--- src/rtl/ghostbus_host.sv ---
`timescale 1ns/1ps
// ghostbus_host
//   Bus initiator for the ghostbus. Accepts one command at a time from a
//   valid/ready command stream and turns it into ghostbus cycles:
//     write : a single gb_wen pulse. The write is posted and produces no response.
//     read  : a burst of cmd_len+1 beats. Each beat is one gb_rstb pulse,
//             followed by a wait of RD cycles. gb_rdata is then captured into
//             the rsp_* stream, which is held until the consumer takes it.
//   The burst address auto-increments and wraps modulo 2^AW.
//
// Parameters
//   AW  address width          DW  data width
//   LW  burst length width     RD  read latency in cycles (>= 1)
//
// Ports
//   gb_clk, gb_rst_n         clock, synchronous active-low reset
//   cmd_valid/cmd_ready      command handshake
//   cmd_we                   1 = write, 0 = read burst
//   cmd_addr                 start address
//   cmd_wdata                write data
//   cmd_len                  read beats minus one
//   rsp_valid/rsp_ready      read-beat handshake
//   rsp_rdata                captured read data
//   rsp_last                 marks the final beat of a burst
//   gb_addr, gb_wdata        bus address / write data (hold between strobes)
//   gb_wen, gb_rstb          one-cycle write / read strobes
//   gb_rdata                 bus read data
//   busy                     high whenever the FSM is not idle
module ghostbus_host #(
    parameter int AW = 24,
    parameter int DW = 32,
    parameter int LW = 8,
    parameter int RD = 8
) (
    input  logic          gb_clk,
    input  logic          gb_rst_n,

    input  logic          cmd_valid,
    output logic          cmd_ready,
    input  logic          cmd_we,
    input  logic [AW-1:0] cmd_addr,
    input  logic [DW-1:0] cmd_wdata,
    input  logic [LW-1:0] cmd_len,

    output logic          rsp_valid,
    input  logic          rsp_ready,
    output logic [DW-1:0] rsp_rdata,
    output logic          rsp_last,

    output logic [AW-1:0] gb_addr,
    output logic [DW-1:0] gb_wdata,
    output logic          gb_wen,
    output logic          gb_rstb,
    input  logic [DW-1:0] gb_rdata,

    output logic          busy
);

    // The delay counter must be able to hold RD itself.
    localparam int CW = $clog2(RD + 1);

    localparam logic [2:0] S_IDLE  = 3'd0;
    localparam logic [2:0] S_WSTB  = 3'd1;
    localparam logic [2:0] S_RSTB  = 3'd2;
    localparam logic [2:0] S_RWAIT = 3'd3;
    localparam logic [2:0] S_RESP  = 3'd4;

    logic [2:0]    state;
    logic [LW-1:0] remaining;   // beats still to issue after the current one
    logic [CW-1:0] delay_cnt;   // cycles left until gb_rdata is valid
    logic          cmd_fire;
    logic          rsp_fire;
    logic          data_due;

    // cmd_ready and busy are decodes of the state register only, so there
    // is no combinational path from any input to them.
    assign cmd_ready = (state == S_IDLE);
    assign busy      = (state != S_IDLE);

    assign cmd_fire  = cmd_valid & cmd_ready;
    assign rsp_fire  = rsp_valid & rsp_ready;

    // The count reaches 1 on the edge that is RD cycles after the edge
    // which saw gb_rstb high. That edge is the one where gb_rdata is sampled.
    assign data_due  = (delay_cnt == CW'(1));

    // ---------------------------------------------------------------------
    // Control: state, beat bookkeeping and the strobes.
    // ---------------------------------------------------------------------
    always_ff @(posedge gb_clk) begin
        if (!gb_rst_n) begin
            state     <= S_IDLE;
            remaining <= '0;
            delay_cnt <= '0;
            gb_wen    <= 1'b0;
            gb_rstb   <= 1'b0;
            rsp_valid <= 1'b0;
            rsp_last  <= 1'b0;
        end else begin
            // Strobes are single-cycle pulses. They are raised only on the
            // edge that enters WSTB or RSTB, and they fall on the next edge.
            gb_wen  <= 1'b0;
            gb_rstb <= 1'b0;

            case (state)
                S_IDLE: begin
                    if (cmd_fire) begin
                        if (cmd_we) begin
                            gb_wen <= 1'b1;
                            state  <= S_WSTB;
                        end else begin
                            remaining <= cmd_len;
                            gb_rstb   <= 1'b1;
                            state     <= S_RSTB;
                        end
                    end
                end

                S_WSTB: begin
                    state <= S_IDLE;
                end

                S_RSTB: begin
                    delay_cnt <= CW'(RD);
                    state     <= S_RWAIT;
                end

                S_RWAIT: begin
                    delay_cnt <= delay_cnt - CW'(1);
                    if (data_due) begin
                        rsp_valid <= 1'b1;
                        rsp_last  <= (remaining == '0);
                        state     <= S_RESP;
                    end
                end

                S_RESP: begin
                    if (rsp_fire) begin
                        rsp_valid <= 1'b0;
                        rsp_last  <= 1'b0;
                        if (rsp_last) begin
                            state <= S_IDLE;
                        end else begin
                            remaining <= remaining - LW'(1);
                            gb_rstb   <= 1'b1;
                            state     <= S_RSTB;
                        end
                    end
                end

                default: begin
                    state <= S_IDLE;
                end
            endcase
        end
    end

    // ---------------------------------------------------------------------
    // Datapath: bus address/data and captured read data.
    // These registers hold their value between strobes, so the bus lines
    // do not toggle while nothing is happening.
    // ---------------------------------------------------------------------
    always_ff @(posedge gb_clk) begin
        if (!gb_rst_n) begin
            gb_addr   <= '0;
            gb_wdata  <= '0;
            rsp_rdata <= '0;
        end else begin
            if (cmd_fire) begin
                gb_addr <= cmd_addr;
                if (cmd_we) begin
                    gb_wdata <= cmd_wdata;
                end
            end

            if ((state == S_RWAIT) && data_due) begin
                rsp_rdata <= gb_rdata;
            end

            // The next beat address wraps modulo 2^AW through natural overflow.
            if ((state == S_RESP) && rsp_fire && !rsp_last) begin
                gb_addr <= gb_addr + AW'(1);
            end
        end
    end

endmodule

--- config.mk ---
export PLATFORM = asap7
export DESIGN_NAME = ghostbus_host
export DESIGN_NICKNAME = d
export VERILOG_FILES = /design/src/rtl/ghostbus_host.sv
export SDC_FILE = /design/constraint.sdc
export NUM_CORES = 1
export LEC_CHECK = 0
export BUFFER_PORTS_ARGS = -buffer_cell BUFx2_ASAP7_75t_R
export CAP_MARGIN = 20
export CORE_MARGIN = 1
export CORE_UTILIZATION = 43
export CORNER = TC
export DETAILED_ROUTE_END_ITERATION = 8
export GPL_ROUTABILITY_DRIVEN = 0
export GPL_TIMING_DRIVEN = 0
export HOLD_SLACK_MARGIN = 5.0
export PLACE_DENSITY = 0.7
export RECOVER_POWER = 100
export SYNTH_ARGS = -nofsm -noshare
export SYNTH_HDL_FRONTEND = slang
export SYNTH_SLANG_ARGS = --single-unit
--- constraint.sdc ---
# times in ps, capacitances in fF
create_clock -name gb_clk -period 380 [get_ports gb_clk]
set_input_delay 19 -clock gb_clk [delete_from_list [all_inputs] [get_ports gb_clk]]
set_output_delay 19 -clock gb_clk [all_outputs]
set_load 3 [all_outputs]
==> results.sh, run 1 <==
export IMPL_grt_max_degree=19
export IMPL_n_antenna_cell=0
export IMPL_drive_gt1_share_pct=58.7
export IMPL_swShare_pct=32.1
export IMPL_synth_fp_nets=717
export IMPL_start_util_pct=44.2
export IMPL_htreeDepth=3
export IMPL_drc=0
export IMPL_routed_wl_m4_um=241
export IMPL_ctsLongestPathBuffers=2
export IMPL_leakage_nw=104
export IMPL_worstSkewPairLatency_ps=68
export IMPL_vias=7309
export IMPL_worstPathCellList="AND3x1 -> BUFx2 -> INVx1 -> OR3x1 -> BUFx2 -> BUFx2 -> NAND2x1 -> OA211x2"
export IMPL_layout_commonest_cell="BUFx2"
export IMPL_synth_area_per_cell_um2=0.123
export IMPL_cts_made_buffers=9
export IMPL_critPathKind="flop to flop"
export IMPL_wl_m3_mm=1.05
export IMPL_wire_per_inst_um=1.94
export IMPL_pwr_share_seq_pct=43.2
export IMPL_arrival_ps=395
export IMPL_grt_usage_pct=11.2
export IMPL_cts_sinks=107
export IMPL_start_kind="flop"
export IMPL_ioPinCount=195
export IMPL_tns_ps=0
export IMPL_max_stage_delay_ps=80
export IMPL_drt_total_wl_mm=2.15
export IMPL_fmax_mhz=2940
export IMPL_cp_top_family="buffers and inverters"
export IMPL_crit_cells=8
export IMPL_drt_pass1_iter_count=4
export IMPL_min_from="cmd_len[2]"
export IMPL_crit_slowest_cell="DFFHQNx1"
export IMPL_path_clk_slew_ps=34
export IMPL_final_cell_mix="416 x BUFx2, 110 x INVx1, 107 x DFFHQNx1"
export IMPL_die_area_um2=234
export IMPL_grt_pass1_vias=7180
export IMPL_finalSetupViolations=0
export IMPL_synthCells=616
export IMPL_hold_viol=0
export IMPL_ys_types=33
export IMPL_r2r_start="state[2]$_SDFFE_PN0P_"
export IMPL_wl_m2_um=752
export IMPL_cp_common_cell="BUFx2"
export IMPL_port_buffer_count=194
export IMPL_cts_root_buf="BUFx4"
export IMPL_grt_pass1_wl_mm=3.40
export IMPL_synth_top_area_share_pct=41.1
export IMPL_worst_pin_slew_ps=61.0
export IMPL_drtIter0Drc=215
export IMPL_ctsHoldBuffers=179
export IMPL_post_dp_hpwl_mm=1.54
export IMPL_rsz0062_at_grt="false"
export IMPL_required_ps=435
export IMPL_clkPwrFrac_pct=24.2
export IMPL_synth_area_top_cells="DFFHQNx1 41%, OA211x2 12%, INVx1 6.3%, AO21x1 6.0%, OA21x2 5.9%"
export IMPL_combPwrFrac_pct=32.7
export IMPL_nets=1103
export IMPL_drtAntennaViolNets=0
export IMPL_powerDensity_nw_per_um2=9030
export IMPL_final_period_utilization_pct=89.4
export IMPL_min_path_type="primary input to flop"
export IMPL_r2r_setup_slack_ps=40
export IMPL_reg2reg_to="gb_wdata[5]$_SDFFE_PN0P_"
export IMPL_yosys_warnings=1
export IMPL_skew_ps=5.20
export IMPL_cts_setup_buffers=0
export IMPL_crit_fanout=10
export IMPL_setup_worst_path_end_class="flop"
export IMPL_rows=48
export IMPL_die_x_um=15.3
export IMPL_cap_violations=0
export IMPL_postSynthRegisterBits=107
export IMPL_cts_tree="built"
export IMPL_min_period_ps=340
export IMPL_whs_endpoint="remaining[2]$_SDFFE_PN0P_"
export IMPL_ys_seq_area_share_pct=41.1
export IMPL_switchingPower_mw=0.315
export IMPL_die_height_um=15.3
export IMPL_area_growth_pct=43.3
export IMPL_p_int_mw=0.666
export IMPL_cts_resized=0
export IMPL_yosys_area_top_type="DFFHQNx1"
export IMPL_status="finished clean"
export IMPL_synth_area_um2=75.9
export IMPL_r2r_cells=8
export IMPL_holdPathStages=4
export IMPL_peakVddDrop_mv=2.77
export IMPL_core_um2=171
export IMPL_grt_overflow=0
export IMPL_worst_path_buf_inv=4
export IMPL_viasPerCell=6.63
export IMPL_p_total_mw=0.982
export IMPL_slew_viol_final=0
export IMPL_slew_headroom_pct=81.0
-- per-layer routing --
layer / global-route usage (%) / up-vias / share of wire (%)
M3: 23.7 / 519 / 49
M4: 3.16 / 113 / 11
M7: 0 / - / 0
M1: - / 2883 / -
M2: 23.5 / 3794 / 35
M5: 3.68 / 0 / 4.6
M6: 0 / 0 / 0
-- cells by family (layout without fill, tap and decap cells) --
| family | count (synthesis) | after routing | synth area share (%) |
|---|---|---|---|
| buffers and inverters | 153 | 544 | 10.9 |
| and+or+nand+nor | 146 | 146 | 17.7 |
| AOI/OAI and AO/OA | 209 | 209 | 30.0 |
| xor gates and xnor gates | 1 | 1 | 0.211 |
| DFF | 107 | 107 | 41.1 |
-- power groups by stage --
stage	combinational (mW)	sequential, mW	clock, mW
detailed placement	0.289	0.438	0
CTS	0.323	0.423	0.240
global route	0.336	0.426	0.249
global placement	0.286	0.437	0
finish	0.321	0.424	0.237
floorplan	0.215	0.433	0
-- synthesized netlist by cell type (all sizes together) --
cell type / n
XNOR2: 1
OR5: 4
OR4: 13
BUF: 43
AO21: 52
NAND2: 43
AND5: 1
NOR2: 17
OA211: 75
INV: 110
AO31: 1
AOI22: 1
AND3: 15
OR3: 11
OAI21: 8
AO222: 1
AND4: 6
NOR3: 1
AOI211: 4
AO22: 1
OR2: 10
DFFHQN: 107
OA21: 44
AOI221: 1
AOI21: 3
NAND3: 1
AO32: 18
AND2: 24
-- per-stage QoR --
step | std cells | area, um^2 | hold WS [ps] | worst slack, ps | util, %
4_1_cts | 1101 | 109 | 5.31 | 69.2 | 63.4
6_report | 1103 | 109 | 9.23 | 40.3 | 63.4
5_1_grt | 1103 | 109 | 5.58 | 30.4 | 63.4
2_1_floorplan | 616 | 75.9 | 27.6 | 86.9 | -
3_5_place_dp | 906 | 92.8 | 48.8 | 74.1 | 54.1
3_3_place_gp | 906 | 92.8 | 48.3 | 71.6 | 54.1
-- worst register-to-register path: stages, from the launching register on --
cell and delay (ps):
DFFHQNx1 80, AND3x1 35, BUFx2 28, INVx1 17, OR3x1 36, BUFx2 36
BUFx2 47, NAND2x1 20, OA211x2 29
-- worst max-delay path by stage --
stage	from	end	slack, ps
3_5_place_dp	state[0]$_SDFFE_PN0P_	gb_addr[4]$_SDFFE_PN0P_	74
2_1_floorplan	state[2]$_SDFFE_PN0P_	gb_wdata[22]$_SDFFE_PN0P_	87
6_report	state[2]$_SDFFE_PN0P_	gb_wdata[5]$_SDFFE_PN0P_	40
3_3_place_gp	state[0]$_SDFFE_PN0P_	gb_addr[1]$_SDFFE_PN0P_	72
4_1_cts	state[0]$_SDFFE_PN0P_	gb_addr[1]$_SDFFE_PN0P_	69
5_1_grt	state[2]$_SDFFE_PN0P_	gb_wdata[5]$_SDFFE_PN0P_	30
-- flip-flops by register name, summed over array words and instances (netlist names) --
register   flops
delay_cnt      4
gb_addr       24
gb_rstb        1
gb_wdata      32
gb_wen         1
remaining      8
rsp_last       1
rsp_rdata     32
rsp_valid      1
state          3
-- area by class of cell --
cell class | instances | area [um^2]
plain buffers | 43 | 3.28
flip-flops and latches | 107 | 31.2
clock inverters | 3 | 0.773
multi-input cells | 356 | 36.4
repair buffers | 375 | 27.3
clock buffers | 13 | 2.11
inverters | 110 | 4.81
fillers | 846 | 62.8
well taps | 96 | 2.80
No activity file was read; power rests on OpenSTA's default activity.
==> inputs of run 2 (changes only) <==
Settings changed: BUFFER_PORTS_ARGS -buffer_cell BUFx2_ASAP7_75t_R to not set, DONT_BUFFER_PORTS set to 1, PLACE_DENSITY 0.7 to not set.
Clock period 380 ps to 350 ps, I/O delays scaled along.
==> results.sh, run 2 (synthesis results as in run 1) <==
export IMPL_status="finished clean"
export IMPL_grt_pass1_wl_mm=3.02
export IMPL_core_um2=171
export IMPL_seqCellArea_um2=31.2
export IMPL_endpoint="gb_wdata[10]$_SDFFE_PN0P_"
export IMPL_leakage_nw=97.0
export IMPL_grt_pass1_vias=6174
export IMPL_grt_usage_pct=10.1
export IMPL_drt_total_wl_mm=2.12
export IMPL_cts_resized=0
export IMPL_cts_tree="built"
export IMPL_tns_ps=0
export IMPL_reg2reg_to="gb_wdata[10]$_SDFFE_PN0P_"
export IMPL_die_height_um=15.3
export IMPL_area_growth_pct=32.9
export IMPL_port_buffer_count=0
export IMPL_worstSkewPairLatency_ps=67
export IMPL_vias=6979
export IMPL_path_clk_slew_ps=30
export IMPL_crit_fanout=10
export IMPL_die_area_um2=234
export IMPL_ctsLongestPathBuffers=2
export IMPL_hold_viol=0
export IMPL_ioPinCount=195
export IMPL_post_dp_hpwl_mm=1.42
export IMPL_final_cell_mix="320 x BUFx2, 110 x INVx1, 107 x DFFHQNx1"
export IMPL_min_period_ps=340
export IMPL_layout_commonest_cell="BUFx2"
export IMPL_reg_largest_list="gb_wdata x32, rsp_rdata x32, gb_addr x24"
export IMPL_r2r_setup_slack_ps=10
export IMPL_viasPerCell=6.90
export IMPL_drc=0
export IMPL_multiInputGateArea_um2=36.4
export IMPL_skew_ps=4.99
export IMPL_arrival_ps=397
export IMPL_grt_max_degree=17
export IMPL_cts_root_buf="BUFx4"
export IMPL_wire_per_inst_um=2.10
export IMPL_drtAntennaViolNets=0
export IMPL_rsz0062_at_grt="false"
export IMPL_required_ps=407
export IMPL_worst_pin_slew_ps=62.1
export IMPL_cts_made_buffers=9
export IMPL_final_period_utilization_pct=97.2
export IMPL_peakVddDrop_mv=2.71
export IMPL_drtIter0Drc=107
export IMPL_slew_headroom_pct=80.6
export IMPL_setup_worst_path_end_class="flop"
export IMPL_critPathKind="flop to flop"
export IMPL_r2r_cells=9
export IMPL_nets=1011
export IMPL_whs_ps=8.23
export IMPL_start_kind="flop"
export IMPL_p_total_mw=0.987
export IMPL_drt_pass1_iter_count=4
export IMPL_n_antenna_cell=0
export IMPL_htreeDepth=3
export IMPL_powerDensity_nw_per_um2=9790
export IMPL_cp_startpoint="state[1]$_SDFFE_PN0P_"
export IMPL_grt_overflow=0
export IMPL_finalSetupViolations=0
export IMPL_pre_cts_ws_ps=30.5
export IMPL_fill_cells=888
export IMPL_slew_viol_final=0
export IMPL_start_util_pct=44.2
export IMPL_cap_violations=0
export IMPL_drive_gt1_share_pct=54.5
export IMPL_min_path_type="primary input to flop"
export IMPL_rows=48
export IMPL_cts_sinks=107
export IMPL_r2r_start="state[1]$_SDFFE_PN0P_"
export IMPL_die_x_um=15.3
export IMPL_fmax_mhz=2940
export IMPL_layout_setup_ws_ps=9.65
-- run 2: layout make-up --
class | instances | share of cell area, %
multi-input cells | 356 | 36.1
flip-flops and latches | 107 | 30.9
repair buffers | 283 | 20.5
inverters | 110 | 4.77
plain buffers | 43 | 3.46
well taps | 96 | 2.78
clock buffers | 13 | 1.29
clock inverters | 3 | 0.260
-- run 2: how the worst min path moves through the flow --
stage	slack [ps]	startpoint	depth (start not counted)	endpoint
floorplan	26	cmd_addr[1]	2	gb_addr[1]$_SDFFE_PN0P_
global placement	28	cmd_addr[1]	2	gb_addr[1]$_SDFFE_PN0P_
detailed placement	29	cmd_addr[1]	2	gb_addr[1]$_SDFFE_PN0P_
CTS	-33	cmd_addr[3]	2	gb_addr[3]$_SDFFE_PN0P_
global route	6	gb_rdata[24]	4	rsp_rdata[24]$_SDFFE_PN0P_
finish	8	gb_rst_n	4	gb_wen$_SDFF_PN0_
-- run 2: power breakdown --
group          internal, mW  switching [mW]
Combinational         0.168           0.171
Sequential            0.422          0.0381
Clock                0.0671           0.121
Total                 0.657           0.330
-- run 2: critical path, stage by stage (launching register included) --
cell      delay (ps)
DFFHQNx1          78
AND3x1            37
BUFx6f            23
INVx1             22
OR3x1             39
BUFx3             32
BUFx4f            33
NAND2x1           14
OA211x2           29
BUFx2             19
-- run 2: routing by layer --
metal | part of all wire (%) | GRT usage (%) | wire (um) | vias up
M7 | 0 | 0 | 0 | -
M6 | 0 | 0 | 0 | 0
M5 | 6.3 | 4.04 | 133 | 0
M4 | 11 | 3.76 | 231 | 137
M3 | 48 | 20.1 | 1020 | 507
M2 | 35 | 21.8 | 736 | 3636
M1 | - | - | - | 2699
-- run 2: through the flow --
| step | cell area (um^2) | utilization (%) | instances |
|---|---|---|---|
| floorplan | 75.9 | - | 616 |
| global placement | 78.7 | 45.9 | 712 |
| detailed placement | 78.7 | 45.9 | 712 |
| CTS | 90.9 | 53.0 | 875 |
| global route | 101 | 58.8 | 1011 |
| finish | 101 | 58.8 | 1011 |
-- run 2: repair_timing --
action,in CTS,in global routing
hold buffers,147,136
endpoints found under the hold margin,103,99
setup buffers,0,0
endpoints found under the setup margin,0,0
==> inputs of run 3 (changes only) <==
Settings changed: SETUP_SLACK_MARGIN set to 15.0.
==> results.sh, run 3 (synthesis results as in run 1) <==
export IMPL_status="finished clean"
export IMPL_crit_fanout=9
export IMPL_min_path_type="primary input to flop"
export IMPL_fill_cells=883
export IMPL_arrival_ps=392
export IMPL_setup_worst_path_end_class="flop"
export IMPL_slew_headroom_pct=80.3
export IMPL_peakVddDrop_mv=2.61
export IMPL_worstSkewPairLatency_ps=67
export IMPL_multiInputGateArea_um2=36.4
export IMPL_drtAntennaViolNets=0
export IMPL_tns_ps=0
export IMPL_layout_cells_non_filler=1011
export IMPL_cts_tree="built"
export IMPL_vias=6951
export IMPL_viasPerCell=6.88
export IMPL_grt_max_degree=17
export IMPL_min_period_ps=336
export IMPL_routed_wl_m4_um=224
export IMPL_powerDensity_nw_per_um2=9700
export IMPL_cp_startpoint="state[2]$_SDFFE_PN0P_"
export IMPL_r2r_start="state[2]$_SDFFE_PN0P_"
export IMPL_drc=0
export IMPL_reg_largest_list="gb_wdata x32, rsp_rdata x32, gb_addr x24"
export IMPL_pwr_share_seq_pct=47.0
export IMPL_combPwrFrac_pct=33.8
export IMPL_cts_setup_buffers=0
export IMPL_start_util_pct=44.2
export IMPL_rsz0062_at_grt="false"
export IMPL_seqCellArea_um2=31.2
export IMPL_leakage_nw=96.1
export IMPL_switchingPower_mw=0.328
export IMPL_fmax_mhz=2970
export IMPL_n_antenna_cell=0
export IMPL_r2r_setup_slack_ps=14
export IMPL_layout_commonest_cell="BUFx2"
export IMPL_p_int_mw=0.651
export IMPL_ctsLongestPathBuffers=2
export IMPL_wl_m2_um=747
export IMPL_core_um2=171
export IMPL_port_buffer_count=0
export IMPL_path_clk_slew_ps=30
export IMPL_drtIter0Drc=148
export IMPL_cap_violations=0
export IMPL_drive_gt1_share_pct=54.5
export IMPL_hold_viol=0
export IMPL_post_dp_hpwl_mm=1.42
export IMPL_slew_viol_final=0
export IMPL_nets=1011
export IMPL_final_period_utilization_pct=96.1
export IMPL_grt_overflow=0
export IMPL_r2r_cells=8
export IMPL_area_growth_pct=33.0
export IMPL_rows=48
export IMPL_cts_sinks=107
export IMPL_start_kind="flop"
export IMPL_cts_made_buffers=9
export IMPL_htreeDepth=3
export IMPL_die_height_um=15.3
export IMPL_finalSetupViolations=0
export IMPL_ioPinCount=195
export IMPL_reg2reg_to="remaining[5]$_SDFFE_PN0P_"
export IMPL_postLayoutCellArea_um2=101
export IMPL_clkPwrFrac_pct=19.2
export IMPL_worst_pin_slew_ps=63.1
export IMPL_endpoint="remaining[5]$_SDFFE_PN0P_"
export IMPL_place_inst=712
export IMPL_place_area_um2=78.7
export IMPL_drt_total_wl_mm=2.13
export IMPL_required_ps=406
export IMPL_grt_pass1_vias=6159
export IMPL_drt_pass1_iter_count=3
export IMPL_wl_m3_mm=1.02
export IMPL_die_area_um2=234
export IMPL_wire_per_inst_um=2.10
export IMPL_grt_pass1_wl_mm=3.01
export IMPL_skew_ps=5.13
export IMPL_swShare_pct=33.5
export IMPL_cts_root_buf="BUFx4"
export IMPL_die_x_um=15.3
export IMPL_grt_usage_pct=10.1
export IMPL_final_cell_mix="319 x BUFx2, 110 x INVx1, 107 x DFFHQNx1"
export IMPL_critPathKind="flop to flop"
-- run 3: changes by cell type in the layout (fill, tap and decap cells not counted) --
cell,before,now
BUFx2,320,319
BUFx3,3,4
-- run 3: worst min-delay path by stage --
stage | start | cells past startpoint | slack (ps) | to
after floorplan | cmd_addr[1] | 2 | 26 | gb_addr[1]$_SDFFE_PN0P_
after detailed placement | cmd_addr[1] | 2 | 29 | gb_addr[1]$_SDFFE_PN0P_
after global routing | gb_rdata[24] | 4 | 6 | rsp_rdata[24]$_SDFFE_PN0P_
after CTS | cmd_addr[7] | 2 | -30 | gb_addr[7]$_SDFFE_PN0P_
final | gb_rst_n | 4 | 9 | gb_wen$_SDFF_PN0_
after global placement | cmd_addr[1] | 2 | 28 | gb_addr[1]$_SDFFE_PN0P_
-- run 3: stage by stage --
step	power, mW	util (%)	worst slack (ps)	hold WS, ps
after floorplan	0.703	-	56.9	26.1
after global placement	0.733	45.9	32.4	28.0
after detailed placement	0.736	45.9	30.5	28.8
after CTS	0.945	53.0	19.7	-30.1
after global routing	1.01	58.8	7.66	5.59
final	0.979	58.8	13.7	9.02
-- run 3: worst max-delay path: stages, from the launching register on --
cell and delay [ps]:
DFFHQNx1 76, INVx1 37, AND5x1 67, AO21x1 25, BUFx3 29, AND2x2 25
BUFx2 21, AO32x1 26, BUFx2 18
-- run 3: power by group through the flow --
stage	Sequential, mW	Clock [mW]	Combinational (mW)
3_3_place_gp	0.475	0	0.258
4_1_cts	0.459	0.191	0.295
6_report	0.460	0.188	0.331
2_1_floorplan	0.470	0	0.233
5_1_grt	0.463	0.200	0.345
3_5_place_dp	0.475	0	0.261
-- run 3: cell type report --
cell class | instances | area share, %
Sequential cell | 107 | 30.9
Clock buffer | 13 | 1.29
Timing Repair Buffer | 283 | 20.5
Tap cell | 96 | 2.78
Multi-Input combinational cell | 356 | 36.1
Buffer | 43 | 3.47
Clock inverter | 3 | 0.260
Inverter | 110 | 4.77
-- run 3: what timing repair did --
item / CTS / global route
resized for setup: 0 / 4
hold buffers: 147 / 136
setup endpoints to repair: 0 / 9
hold endpoints to repair: 103 / 90
-- run 3: layer usage --
metal	part of all wire (%)	track usage, %
M7	0	0
M5	6.3	3.82
M4	11	3.69
M2	35	21.8
M6	0	0
M3	48	20.0
